==> config.mk <==
export PLATFORM = asap7
export DESIGN_NAME = spi_job_sched_flat
export DESIGN_NICKNAME = d
export VERILOG_FILES = /design/src/rtl/spi_job_sched_if.sv /design/src/rtl/spi_job_sched.sv /design/src/flat_wrapper.sv
export SDC_FILE = /design/constraint.sdc
export NUM_CORES = 1
export LEC_CHECK = 0
export ABC_CLOCK_PERIOD_IN_PS = 380
export BUFFER_PORTS_ARGS = -buffer_cell BUFx2_ASAP7_75t_R
export CELL_PAD_IN_SITES_DETAIL_PLACEMENT = 1
export CELL_PAD_IN_SITES_GLOBAL_PLACEMENT = 1
export CORE_MARGIN = 1.2
export CORE_UTILIZATION = 42
export CORNER = TC
export CTS_BUF_LIST = BUFx16f_ASAP7_75t_R
export DETAILED_ROUTE_END_ITERATION = 10
export HOLD_SLACK_MARGIN = 12.0
export PLACE_DENSITY_LB_ADDON = 0.1
export SLEW_MARGIN = 25
export SYNTH_ARGS = -nofsm -noshare
export SYNTH_HDL_FRONTEND = slang
export SYNTH_SLANG_ARGS = --single-unit
==> constraint.sdc <==
# times in ps, capacitances in fF
create_clock -name pclk_i -period 380 [get_ports pclk_i]
set_input_delay 38 -clock pclk_i [delete_from_list [all_inputs] [get_ports pclk_i]]
set_output_delay 38 -clock pclk_i [all_outputs]
set_load 0.5 [all_outputs]
==> src/rtl/spi_job_sched_if.sv <==
// Requester job port plus APB master port between spi_job_sched and its surroundings.
interface spi_job_sched_if #(
  parameter int NUM_REQ = 4
);
  logic [NUM_REQ-1:0]   req;
  logic [8*NUM_REQ-1:0] req_addr;
  logic [8*NUM_REQ-1:0] req_data;
  logic [NUM_REQ-1:0]   gnt;
  logic [NUM_REQ-1:0]   done;
  logic                 err;
  logic                 busy;
  logic [7:0]           paddr;
  logic [7:0]           pwdata;
  logic                 pwrite;
  logic                 penable;
  logic [7:0]           prdata;
  logic                 pready;

  modport master (
    input  req, req_addr, req_data, prdata, pready,
    output gnt, done, err, busy, paddr, pwdata, pwrite, penable
  );

  modport slave (
    output req, req_addr, req_data, prdata, pready,
    input  gnt, done, err, busy, paddr, pwdata, pwrite, penable
  );
endinterface

==> src/rtl/spi_job_sched.sv <==
// Round-robin job scheduler driving spi_ctrl over APB: addr/data/ctrl writes, then ctrl polling.
// APB access phases stretch on pready low; a per-job cycle budget aborts stalled or stuck jobs.
module spi_job_sched #(
  parameter int NUM_REQ  = 4,
  parameter int POLL_GAP = 16,
  parameter int TIMEOUT  = 4096
) (
  input  logic            pclk_i,
  input  logic            prst_i,
  spi_job_sched_if.master bus
);

  localparam int IW = (NUM_REQ > 1) ? $clog2(NUM_REQ) : 1;
  localparam int GW = $clog2(POLL_GAP + 1);

  typedef enum logic [2:0] {
    S_IDLE, S_WR_ADDR, S_WR_DATA, S_WR_CTRL, S_POLL_WAIT, S_POLL_RD, S_DONE
  } state_t;

  state_t             state;
  logic [NUM_REQ-1:0] gnt;
  logic [NUM_REQ-1:0] done;
  logic               err;
  logic               busy;
  logic [7:0]         paddr;
  logic [7:0]         pwdata;
  logic               pwrite;
  logic               penable;
  logic [2:0]         slot_ptr;
  logic [IW-1:0]      rr_ptr;
  logic [IW-1:0]      cur;
  logic [7:0]         addr_q;
  logic [7:0]         data_q;
  logic [12:0]        tmo_cnt;
  logic [GW-1:0]      gap_cnt;
  logic               pick_vld;
  logic [IW-1:0]      pick_idx;
  logic               unused_rd;

  assign unused_rd = ^bus.prdata[7:1];

  // First requesting index at or after rr_ptr, wrapping.
  always_comb begin : pick_blk
    int j;
    j        = 0;
    pick_vld = 1'b0;
    pick_idx = '0;
    for (int i = 0; i < NUM_REQ; i++) begin
      j = int'(rr_ptr) + i;
      if (j >= NUM_REQ) j = j - NUM_REQ;
      if (!pick_vld && bus.req[j]) begin
        pick_vld = 1'b1;
        pick_idx = IW'(j);
      end
    end
  end

  always_ff @(posedge pclk_i) begin
    if (prst_i) begin
      state    <= S_IDLE;
      gnt      <= '0;
      done     <= '0;
      err      <= 1'b0;
      busy     <= 1'b0;
      paddr    <= '0;
      pwdata   <= '0;
      pwrite   <= 1'b0;
      penable  <= 1'b0;
      slot_ptr <= '0;
      rr_ptr   <= '0;
      cur      <= '0;
      addr_q   <= '0;
      data_q   <= '0;
      tmo_cnt  <= '0;
      gap_cnt  <= '0;
    end else begin
      done <= '0;
      err  <= 1'b0;
      case (state)
        S_IDLE: begin
          if (pick_vld) begin
            cur     <= pick_idx;
            addr_q  <= bus.req_addr[{pick_idx, 3'b000} +: 8];
            data_q  <= bus.req_data[{pick_idx, 3'b000} +: 8];
            gnt     <= NUM_REQ'(1) << pick_idx;
            busy    <= 1'b1;
            tmo_cnt <= 13'd1;
            paddr   <= {5'd0, slot_ptr};
            pwdata  <= bus.req_addr[{pick_idx, 3'b000} +: 8];
            pwrite  <= 1'b1;
            state   <= S_WR_ADDR;
          end
        end
        S_DONE: begin
          busy  <= 1'b0;
          state <= S_IDLE;
          rr_ptr <= (cur == IW'(NUM_REQ - 1)) ? '0 : cur + 1'b1;
          // After an abort spi_ctrl's index did not move, so neither does ours.
          if (!err) slot_ptr <= slot_ptr + 3'd1;
        end
        default: begin
          tmo_cnt <= tmo_cnt + 13'd1;
          if (tmo_cnt == 13'(TIMEOUT)) begin
            penable <= 1'b0;
            paddr   <= '0;
            pwdata  <= '0;
            pwrite  <= 1'b0;
            done    <= gnt;
            gnt     <= '0;
            err     <= 1'b1;
            state   <= S_DONE;
          end else begin
            case (state)
              S_WR_ADDR: begin
                if (!penable) penable <= 1'b1;
                else if (bus.pready) begin
                  penable <= 1'b0;
                  paddr   <= 8'h10 + {5'd0, slot_ptr};
                  pwdata  <= data_q;
                  state   <= S_WR_DATA;
                end
              end
              S_WR_DATA: begin
                if (!penable) penable <= 1'b1;
                else if (bus.pready) begin
                  penable <= 1'b0;
                  paddr   <= 8'h20;
                  pwdata  <= 8'h01;
                  state   <= S_WR_CTRL;
                end
              end
              S_WR_CTRL: begin
                if (!penable) penable <= 1'b1;
                else if (bus.pready) begin
                  penable <= 1'b0;
                  paddr   <= '0;
                  pwdata  <= '0;
                  pwrite  <= 1'b0;
                  gap_cnt <= '0;
                  state   <= S_POLL_WAIT;
                end
              end
              S_POLL_WAIT: begin
                if (gap_cnt == GW'(POLL_GAP - 1)) begin
                  paddr  <= 8'h20;
                  pwdata <= '0;
                  pwrite <= 1'b0;
                  state  <= S_POLL_RD;
                end else begin
                  gap_cnt <= gap_cnt + 1'b1;
                end
              end
              S_POLL_RD: begin
                if (!penable) penable <= 1'b1;
                else if (bus.pready) begin
                  penable <= 1'b0;
                  paddr   <= '0;
                  if (!bus.prdata[0]) begin
                    done  <= gnt;
                    gnt   <= '0;
                    state <= S_DONE;
                  end else begin
                    gap_cnt <= '0;
                    state   <= S_POLL_WAIT;
                  end
                end
              end
              default: state <= S_IDLE;
            endcase
          end
        end
      endcase
    end
  end

  assign bus.gnt     = gnt;
  assign bus.done    = done;
  assign bus.err     = err;
  assign bus.busy    = busy;
  assign bus.paddr   = paddr;
  assign bus.pwdata  = pwdata;
  assign bus.pwrite  = pwrite;
  assign bus.penable = penable;

endmodule

==> src/flat_wrapper.sv <==
// flat-port wrapper written by rule: the top's interface ports become plain ports
module spi_job_sched_flat 
#(
  parameter int NUM_REQ  = 4,
  parameter int POLL_GAP = 16,
  parameter int TIMEOUT  = 4096
)
  (pclk_i, prst_i, bus_req, bus_req_addr, bus_req_data, bus_prdata, bus_pready, bus_gnt, bus_done, bus_err, bus_busy, bus_paddr, bus_pwdata, bus_pwrite, bus_penable);
  spi_job_sched_if #(.NUM_REQ(NUM_REQ)) bus_i ();
  input  logic pclk_i;
  input  logic prst_i;
  input wire logic [$bits(bus_i.req)-1:0] bus_req;
  input wire logic [$bits(bus_i.req_addr)-1:0] bus_req_addr;
  input wire logic [$bits(bus_i.req_data)-1:0] bus_req_data;
  input wire logic [$bits(bus_i.prdata)-1:0] bus_prdata;
  input wire logic [$bits(bus_i.pready)-1:0] bus_pready;
  output wire logic [$bits(bus_i.gnt)-1:0] bus_gnt;
  output wire logic [$bits(bus_i.done)-1:0] bus_done;
  output wire logic [$bits(bus_i.err)-1:0] bus_err;
  output wire logic [$bits(bus_i.busy)-1:0] bus_busy;
  output wire logic [$bits(bus_i.paddr)-1:0] bus_paddr;
  output wire logic [$bits(bus_i.pwdata)-1:0] bus_pwdata;
  output wire logic [$bits(bus_i.pwrite)-1:0] bus_pwrite;
  output wire logic [$bits(bus_i.penable)-1:0] bus_penable;
  assign bus_i.req = bus_req;
  assign bus_i.req_addr = bus_req_addr;
  assign bus_i.req_data = bus_req_data;
  assign bus_i.prdata = bus_prdata;
  assign bus_i.pready = bus_pready;
  assign bus_gnt = bus_i.gnt;
  assign bus_done = bus_i.done;
  assign bus_err = bus_i.err;
  assign bus_busy = bus_i.busy;
  assign bus_paddr = bus_i.paddr;
  assign bus_pwdata = bus_i.pwdata;
  assign bus_pwrite = bus_i.pwrite;
  assign bus_penable = bus_i.penable;
  spi_job_sched #(.NUM_REQ(NUM_REQ), .POLL_GAP(POLL_GAP), .TIMEOUT(TIMEOUT)) u_core (.pclk_i(pclk_i), .prst_i(prst_i), .bus(bus_i));
endmodule
==> metrics.txt, run 1 <==
grt M2 use=19.2%; CTS tree=done; crit end category=register; die span in x=14.2 um; Relative slew margins=56.0%; cell area power density=13200 nW/um^2; Critical Path Slowest Stage Cell=DFFHQNx1; pin slew with the least headroom to its limit=141 ps; clock skew=3.75 ps; flops & latches, synth=61; Num CTS Buffers=9; Worst Path Max Fanout=16; Fin. Hold Viols=0; Achievable Freq=3030 MHz; DR vias/cell=7.07; global-route wire length before repair=2170 um; crit path DAT=363 ps; Initial Util=43.9%; GR peak layer=M2; final setup TNS=0 ps; area of the die=200 um^2; Critical Path Max Stage Delay=90 ps; Layout area overhead=19.6%; Yosys cell types=39; Rows=42; drc violations=0; run status=completed; hold path depth=3; YS warnings=1; placed cell count=634; I/O pins=107; Register-to-Register Setup Slack=50 ps; grt M4 use=3.09%; Setup Fix Bufs, Post-CTS=0; non-filler cells, final=649; Seq/Total Area, Yosys=30.7%; post-route clock period utilization=86.8%; clock-pin slew of the registers on the worst-case setup and hold paths=10 ps; critical path launch point type=register; die height=14.2 um; pin count of the biggest net entering global routing=35; DR WL M4=93 um; mapped cell area=58.0 um^2; drt pass-1 iters=4; grt M3 use=15.8%; Overall Global Routing Usage=8.58%; 1st-iter DRT viols=60; Finished Core Util=52.5%; post-cts resize count=0; Tot Pwr=0.918 mW; worst-path cell chain=NAND3x1, OR2x2, NAND2x1, OR3x1, BUFx3, AOI21x1, OA31x2; core area=132 um^2; GP Congestion=0.562; M2 wire length=574 um; CTS max path bufs=2; number of nets in the layout=640; CP required=413 ps; Synth Instances=472; H-tree Lvls=3; Final ANT Viol Nets=0; Skew-Pair Late Insertion Delay=48 ps; antenna cells=0; vias in the first global route=4582; Max-Cap Viols=0; Port Buf Inserts=96; leakage power figure=62.5 nW; layout cell share with drive strength beyond 1=42.1%; fin crit period=330 ps; gr ovfl total=0; # hold bufs at CTS=0; # setup viols final=0; RSZ-0062 raised after global routing=false; syn_area_per_cell=0.123 um^2; post-DP HPWL=1060 um; CTS Sinks=61; Max Slew Vio Count=0; routed vias=4588; kind of critical path=register to register; Hold Crit Class=input pin to register; final wirelength=1370 um; WL M3=619 um; worst r2r path cells=7; Worst VDD drop=3.62 mV; CTS root buffer=BUFx16f; WL/cell=2.11 um
Yosys cell counts:
cell       n  share of area [%]
AND2x2    38                5.7
AND3x1    31                4.7
AND4x1    10                1.8
AND5x1     2               0.40
AND5x2     1               0.50
AO21x1    45                6.8
AO21x2     1               0.18
AO221x1    3               0.75
AO22x1     8                1.8
AO32x1    13                2.6
AOI211x1   3               0.90
AOI21x1   24                4.8
AOI221x1   2               0.70
AOI22x1    1               0.25
BUFx12f    1               0.45
BUFx2     24                3.0
BUFx3      7                1.1
BUFx6f     1               0.25
DFFHQNx1  61                 31
INVx1     53                4.0
MAJx2      2               0.45
NAND2x1   14                2.1
NAND3x1    2               0.55
NOR2x1    19                2.9
OA211x2    8                1.6
OA21x2    31                5.5
OA221x2    1               0.40
OA222x2    1               0.30
OA22x2     1               0.25
OA31x2    16                6.0
OAI21x1   12                2.4
OAI22x1    2               0.50
OR2x2     11                1.7
OR3x1     12                1.8
OR4x1      4               0.70
OR5x1      2               0.40
TIELOx1    1              0.075
XNOR2x2    3               0.83
XOR2x2     1               0.28
state kept, by name (all words and copies together) (netlist names), 3 cells and up:
signal and flops:
u_core.bus.done 4, u_core.bus.pwdata 8, u_core.slot_ptr 3, u_core.bus.paddr 5, u_core.tmo_cnt 13, u_core.state 3
u_core.data_q 8, u_core.bus.gnt 4, u_core.gap_cnt 5
final timing paths:
| kind | start | to |
|---|---|---|
| setup / recovery | u_core.state[0]$_SDFFE_PP0P_ | u_core.bus.pwdata[5]$_SDFFE_PP0P_ |
| hold / removal | bus_req_data[29] | u_core.data_q[5]$_SDFFE_PP0P_ |
| setup reg to reg | u_core.state[0]$_SDFFE_PP0P_ | u_core.bus.pwdata[5]$_SDFFE_PP0P_ |
| hold reg to reg | u_core.bus.gnt[3]$_SDFFE_PP0P_ | u_core.bus.done[3]$_SDFF_PP0_ |
stage by stage:
stage	setup WS, ps	hold slack [ps]	instance area [um^2]
6_report	50.1	37.0	69.4
2_1_floorplan	72.9	59.7	58.1
5_1_grt	38.6	35.9	69.4
4_1_cts	52.3	35.4	69.4
3_5_place_dp	49.0	62.9	66.1
3_3_place_gp	53.7	61.7	66.1
area by class of cell:
type                       instances  area [um^2]
timing repair buffer             109         8.31
clock inverter                     6        0.394
inverter                          53         2.32
tap                               84         2.45
tie                                3        0.131
multi-input combinational        324         35.1
sequential                        61         17.8
clock buffer                       9         2.89
fill                             950         62.9
per-layer routing:
metal | part of all wire, % | up-vias
M5 | 6.0 | 3
M6 | 0.073 | 2
M3 | 45 | 229
M7 | 0 | -
M4 | 6.8 | 74
M2 | 42 | 2432
M1 | - | 1848
power breakdown:
group | internal (mW) | switching [mW] | leakage (nW)
Clock | 0.167 | 0.0899 | 4.99
Combinational | 0.176 | 0.185 | 43.9
Sequential | 0.262 | 0.0389 | 13.6
critical path: cells and delay by family (launching register included):
family                 cells  cell delay, ps
and+or+nand+nor            4             132
DFF                        1              90
AOI/OAI and AO/OA          2              51
buffers and inverters      1              36
cell usage in the layout (no fill, tap or decap), types with 2 or more instances in the layout:
master and n:
AND2x2 38, AND3x1 31, AND4x1 10, AND5x1 2, AO21x1 45, AO221x1 3
AO22x1 8, AO32x1 13, AOI211x1 3, AOI21x1 24, AOI221x1 2, BUFx16f 9
BUFx2 96, BUFx3 10, BUFx6f 3, DFFHQNx1 61, INVx1 54, INVx2 3
MAJx2 2, NAND2x1 14, NAND3x1 2, NOR2x1 19, OA211x2 8, OA21x2 31
OA31x2 16, OAI21x1 12, OAI22x1 2, OR2x2 11, OR3x1 12, OR4x1 4
OR5x1 2, TIELOx1 3, XNOR2x2 3
kinds of logic after synthesis:
| logic type | after synthesis | synth area share, % |
|---|---|---|
| XOR/XNOR | 4 | 1.11 |
| other | 1 | 0.0754 |
| buffers and inverters | 86 | 8.77 |
| AO/OA/AOI/OAI | 172 | 35.8 |
| adder cells (fa/ha/maj) | 2 | 0.452 |
| AND/OR/NAND/NOR | 146 | 23.2 |
| flip-flops | 61 | 30.7 |
(Power assumes the default switching activity.)
==> inputs of run 2 (changes only) <==
Settings changed: CORE_UTILIZATION 42 to 40, CTS_BUF_LIST BUFx16f_ASAP7_75t_R to BUFx8_ASAP7_75t_R BUFx16f_ASAP7_75t_R.
==> metrics.txt, run 2 (synthesized netlist as in run 1, its figures left out) <==
run status=completed; Register-to-Register Setup Slack=45 ps; kind of critical path=register to register; DR vias/cell=6.95; die height=14.4 um; die span in x=14.4 um; placed cell count=642; Achievable Freq=2990 MHz; most frequent cells in the layout=96 x BUFx2, 61 x DFFHQNx1, 55 x INVx1; # setup viols final=0; Relative slew margins=55.6%; drt pass-1 iters=4; H-tree Lvls=3; non-filler cells, final=658; area of the die=209 um^2; cell area power density=12400 nW/um^2; 1st-iter DRT viols=93; post-route clock period utilization=88.1%; leakage power figure=60.8 nW; Worst Path Max Fanout=18; most common cell after layout, fill and taps aside=BUFx2; vias in the first global route=4560; crit end category=register; Fin. Hold Viols=0; Hold Crit Class=input pin to register; WL/cell=2.11 um; Max-Cap Viols=0; Port Buf Inserts=96; I/O pins=107; Finished Core Util=48.3%; number of nets in the layout=644; Setup Fix Bufs, Post-CTS=0; M2 wire length=606 um; Hold Slack=29.5 ps; max reg flops=13; Rows=44; hold path depth=3; pin slew with the least headroom to its limit=142 ps; CP required=421 ps; crit path DAT=375 ps; Max Slew Vio Count=0; GP Congestion=0.537; RSZ-0062 raised after global routing=false; clock skew=2.76 ps; layout cell share with drive strength beyond 1=42.5%; clock-pin slew of the registers on the worst-case setup and hold paths=14 ps; Layout area overhead=18.5%; Overall Global Routing Usage=8.12%; FF-to-FF End=u_core.data_q[5]$_SDFFE_PP0P_; critical hold path startpoint=bus_req_data[24]; Final ANT Viol Nets=0; gr ovfl total=0; pin count of the biggest net entering global routing=22; worst r2r path cells=7; CTS max path bufs=2; Worst VDD drop=2.99 mV; # hold bufs at CTS=0; CTS Sinks=61; drc violations=0; fin crit period=335 ps; DR WL M4=92 um; Skew-Pair Late Insertion Delay=53 ps; final wirelength=1390 um; biggest regs=u_core.tmo_cnt x13, u_core.bus.pwdata x8, u_core.data_q x8; worst r2r src=u_core.rr_ptr[1]$_SDFFE_PP0P_; routed vias=4571; CTS root buffer=BUFx8; Hold EP=u_core.data_q[0]$_SDFFE_PP0P_; CTS tree=done; Num CTS Buffers=9; Initial Util=40.7%; post-cts resize count=0; final setup TNS=0 ps; critical path launch point type=register; post-DP HPWL=1060 um; global-route wire length before repair=2180 um; core area=142 um^2; Most flops, register=u_core.tmo_cnt; WL M3=608 um; antenna cells=0
## run 2: changes by cell type in the layout (fill, tap and decap cells not counted)
| cell | delta |
|---|---|
| BUFx8 | +10 |
| BUFx16f | -8 |
| BUFx3 | +7 |
| BUFx6f | -3 |
| INVx1 | +1 |
| INVx2 | -1 |
| INVx5 | -1 |
## run 2: power breakdown
group	internal, mW	switching (mW)
Sequential	0.260	0.0342
Clock	0.110	0.0746
Combinational	0.180	0.191
Total	0.550	0.300
## run 2: routing by layer
| metal | track usage (%) | part of all wire (%) |
|---|---|---|
| M4 | 2.44 | 6.6 |
| M3 | 14.6 | 44 |
| M6 | 0 | 0 |
| M2 | 19.0 | 44 |
| M5 | 3.92 | 5.6 |
| M7 | 0 | 0 |
## run 2: per-stage QoR
| stage | power, mW | worst slack [ps] | area (um^2) |
|---|---|---|---|
| floorplan | 0.614 | 72.9 | 58.1 |
| global placement | 0.670 | 45.1 | 66.4 |
| detailed placement | 0.673 | 42.4 | 66.4 |
| CTS | 0.856 | 44.1 | 68.7 |
| global route | 0.883 | 28.2 | 68.7 |
| finish | 0.849 | 45.3 | 68.7 |
## run 2: worst max path at each step
| stage | cells after the start | startpoint | to | slack, ps |
|---|---|---|---|---|
| floorplan | 8 | u_core.tmo_cnt[10]$_SDFFE_PP0P_ | u_core.bus.pwdata[6]$_SDFFE_PP0P_ | 73 |
| global placement | 7 | u_core.rr_ptr[1]$_SDFFE_PP0P_ | u_core.data_q[5]$_SDFFE_PP0P_ | 45 |
| detailed placement | 7 | u_core.rr_ptr[1]$_SDFFE_PP0P_ | u_core.data_q[5]$_SDFFE_PP0P_ | 42 |
| CTS | 7 | u_core.rr_ptr[1]$_SDFFE_PP0P_ | u_core.data_q[6]$_SDFFE_PP0P_ | 44 |
| global route | 7 | u_core.rr_ptr[1]$_SDFFE_PP0P_ | u_core.data_q[6]$_SDFFE_PP0P_ | 28 |
| finish | 7 | u_core.rr_ptr[1]$_SDFFE_PP0P_ | u_core.data_q[5]$_SDFFE_PP0P_ | 45 |
## run 2: cell type report
cell class / instances / area (um^2)
fillers: 1021 / 73.7
multi-input cells: 324 / 35.1
flip-flops and latches: 61 / 17.8
repair buffers: 113 / 8.49
well taps: 88 / 2.57
inverters: 53 / 2.32
clock buffers: 11 / 2.07
clock inverters: 5 / 0.277
tie cells: 3 / 0.131
## run 2: worst max-delay path, stage by stage (launching register included)
cell and delay (ps):
DFFHQNx1 61, INVx1 30, AO21x1 32, AO221x1 77
BUFx3 46, AND3x1 28, AO21x1 19, OA31x2 27
==> inputs of run 3 (changes only) <==
Settings changed: ABC_AREA set to 1, CORE_UTILIZATION 40 to 43, SKIP_LAST_GASP set to 1.
==> metrics.txt, run 3 <==
run status=completed; delay-heaviest family, CP=compound AO/OA/AOI/OAI gates; Overall Global Routing Usage=8.39%; Register-to-Register Setup Slack=20 ps; multi-input logic area=44.6 um^2; drt pass-1 iters=4; post-route cell area=81.1 um^2; Commonest cells post-synth=97 x NAND2x1, 81 x INVx1, 67 x AOI21x1; CTS Sinks=61; routed vias=5189; Setup Fix Bufs, Post-CTS=0; Async SR Flop Fraction=0%; Critical Path Max Stage Delay=58 ps; # fillers=1168; max reg flops=13; kind of critical path=register to register; drc violations=0; worst-path cell chain=BUFx3, NAND2x1, AOI21x1, NOR2x1, INVx1, OAI21x1, OAI21x1, BUFx6f, NAND2x1, AOI21x1, OAI21x1, AOI21x1; top-count cell post-synth=NAND2x1; Max Slew Vio Count=0; Post-Place Cell Area=78.5 um^2; Max-Cap Viols=0; pin slew with the least headroom to its limit=99.2 ps; Finished Core Util=52.1%; gr ovfl total=0; critical hold path startpoint=bus_req_data[28]; GP Congestion=0.549; syn_area_per_cell=0.114 um^2; internal power=0.541 mW; final setup TNS=0 ps; Reg power frac=29.4%; critical path launch point type=register; most frequent cells in the layout=98 x BUFx2, 97 x NAND2x1, 81 x INVx1; WL M3=757 um; Worst Path Max Fanout=32; pin count of the biggest net entering global routing=33; die span in x=15.0 um; crit end category=register; combinational power share=49.6%; H-tree Lvls=3; clock-pin slew of the registers on the worst-case setup and hold paths=15 ps; flops & latches, synth=61; largest area contributor in the netlist=DFFHQNx1; RSZ-0062 raised after global routing=false; CTS max path bufs=2; Yosys cell types=29; leakage power figure=69.5 nW; Final ANT Viol Nets=0; Hold EP=u_core.data_q[4]$_SDFFE_PP0P_; Num CTS Buffers=9; Most flops, register=u_core.tmo_cnt; hold path depth=5; mapped cell area=68.3 um^2; clock skew=3.21 ps; CP required=419 ps; post-route clock period utilization=94.7%; Main synth FF type=DFFHQNx1; Reg area=17.8 um^2; Seq/Total Area, Yosys=26.0%; antenna cells=0; fin crit period=360 ps; Port Buf Inserts=96; worst r2r src=u_core.rr_ptr[0]$_SDFFE_PP0P_; cell area power density=11200 nW/um^2; CTS tree=done; final wirelength=1530 um; Yosys top cell area share=26.0%; sw frac=40.4%; FF-to-FF End=u_core.bus.pwdata[2]$_SDFFE_PP0P_; Fin. Hold Viols=0; WL/cell=1.89 um; Hold Crit Class=input pin to register; vias in the first global route=5370; 1st-iter DRT viols=103; global-route wire length before repair=2470 um; worst r2r path cells=12; CTS root buffer=BUFx8; DR vias/cell=6.43; Synth Instances=600; number of nets in the layout=789; DR WL M4=80 um; core area=156 um^2; Critical Path Slowest Stage Cell=DFFHQNx1; Initial Util=43.9%; top routing layer in use=M5; biggest regs=u_core.tmo_cnt x13, u_core.bus.pwdata x8, u_core.data_q x8; M2 wire length=593 um; Achievable Freq=2780 MHz; WP buf/inv=3; YS warnings=1; Worst VDD drop=2.89 mV; Rows=46; # setup viols final=0; crit path DAT=399 ps; Layout area overhead=18.8%; Clk pwr share=20.9%; die height=15.0 um; most common cell after layout, fill and taps aside=BUFx2; post-DP HPWL=1260 um; Skew-Pair Late Insertion Delay=53 ps; Relative slew margins=69.0%; main area contributors after synthesis=DFFHQNx1 26%, NAND2x1 12%, AOI21x1 11%, NOR2x1 7.4%, NAND3x1 7.3%; area of the die=225 um^2; layout cell share with drive strength beyond 1=27.8%; I/O pins=107; net switching power=0.366 mW
-- run 3: cell families (layout without fill, tap and decap cells) --
| family | count (synthesis) | in the layout | share of synthesized area, % |
|---|---|---|---|
| buffers and inverters | 111 | 224 | 8.64 |
| and+or+nand+nor | 256 | 256 | 36.9 |
| xor gates and xnor gates | 5 | 5 | 1.17 |
| other | 1 | 3 | 0.0640 |
| AOI/OAI and AO/OA | 166 | 166 | 27.2 |
| DFF | 61 | 61 | 26.0 |
-- run 3: worst max path at each step --
stage | from | end | slack, ps | depth (start not counted)
2_1_floorplan | u_core.rr_ptr[0]$_SDFFE_PP0P_ | u_core.bus.pwdata[3]$_SDFFE_PP0P_ | 24 | 12
3_3_place_gp | u_core.rr_ptr[0]$_SDFFE_PP0P_ | u_core.data_q[2]$_SDFFE_PP0P_ | 24 | 12
3_5_place_dp | u_core.rr_ptr[0]$_SDFFE_PP0P_ | u_core.bus.pwdata[2]$_SDFFE_PP0P_ | 19 | 12
4_1_cts | u_core.rr_ptr[0]$_SDFFE_PP0P_ | u_core.bus.paddr[5]$_SDFFE_PP0P_ | 22 | 10
5_1_grt | u_core.rr_ptr[0]$_SDFFE_PP0P_ | u_core.bus.pwdata[2]$_SDFFE_PP0P_ | 3 | 12
6_report | u_core.rr_ptr[0]$_SDFFE_PP0P_ | u_core.bus.pwdata[2]$_SDFFE_PP0P_ | 20 | 12
-- run 3: power groups by stage --
stage / clock network [mW] / logic (mW) / registers, mW
final: 0.190 / 0.450 / 0.267
after global routing: 0.200 / 0.476 / 0.269
after CTS: 0.193 / 0.454 / 0.267
after detailed placement: 0 / 0.452 / 0.273
after global placement: 0 / 0.447 / 0.273
after floorplan: 0 / 0.371 / 0.271
-- run 3: worst register-to-register path, stage by stage (launching register included) --
cell	delay (ps)
DFFHQNx1	58
BUFx3	39
NAND2x1	23
AOI21x1	24
NOR2x1	29
INVx1	22
OAI21x1	13
OAI21x1	21
BUFx6f	40
NAND2x1	33
AOI21x1	17
OAI21x1	14
AOI21x1	14
-- run 3: repair_timing --
item	4_1_cts	5_1_grt
hold buffers	2	0
resized for setup	0	0
hold endpoints to repair	2	0
-- run 3: cell type report --
type                            instances  area share [%]
Clock buffer                           11            2.55
Clock inverter                          5           0.449
Inverter                               83            4.51
Multi-Input combinational cell        427            54.9
Sequential cell                        61            21.9
Tap cell                               92            3.31
Tie cell                                3           0.162
Timing Repair Buffer                  125            12.1
-- run 3: per-layer routing --
| metal | up-vias | global-route usage, % |
|---|---|---|
| M2 | 2754 | 17.7 |
| M3 | 184 | 17.2 |
| M7 | - | 0 |
| M4 | 81 | 2.31 |
| M1 | 2170 | - |
| M6 | 0 | 0 |
| M5 | 0 | 3.43 |
-- run 3: metrics by stage --
| stage | total power, mW | hold slack (ps) | setup slack (ps) | cells |
|---|---|---|---|---|
| 2_1_floorplan | 0.642 | 47.1 | 24.5 | 602 |
| 3_3_place_gp | 0.720 | 53.9 | 23.8 | 789 |
| 3_5_place_dp | 0.725 | 54.6 | 18.9 | 789 |
| 4_1_cts | 0.914 | 25.2 | 21.7 | 807 |
| 5_1_grt | 0.945 | 25.8 | 3.20 | 807 |
| 6_report | 0.908 | 26.8 | 20.0 | 807 |
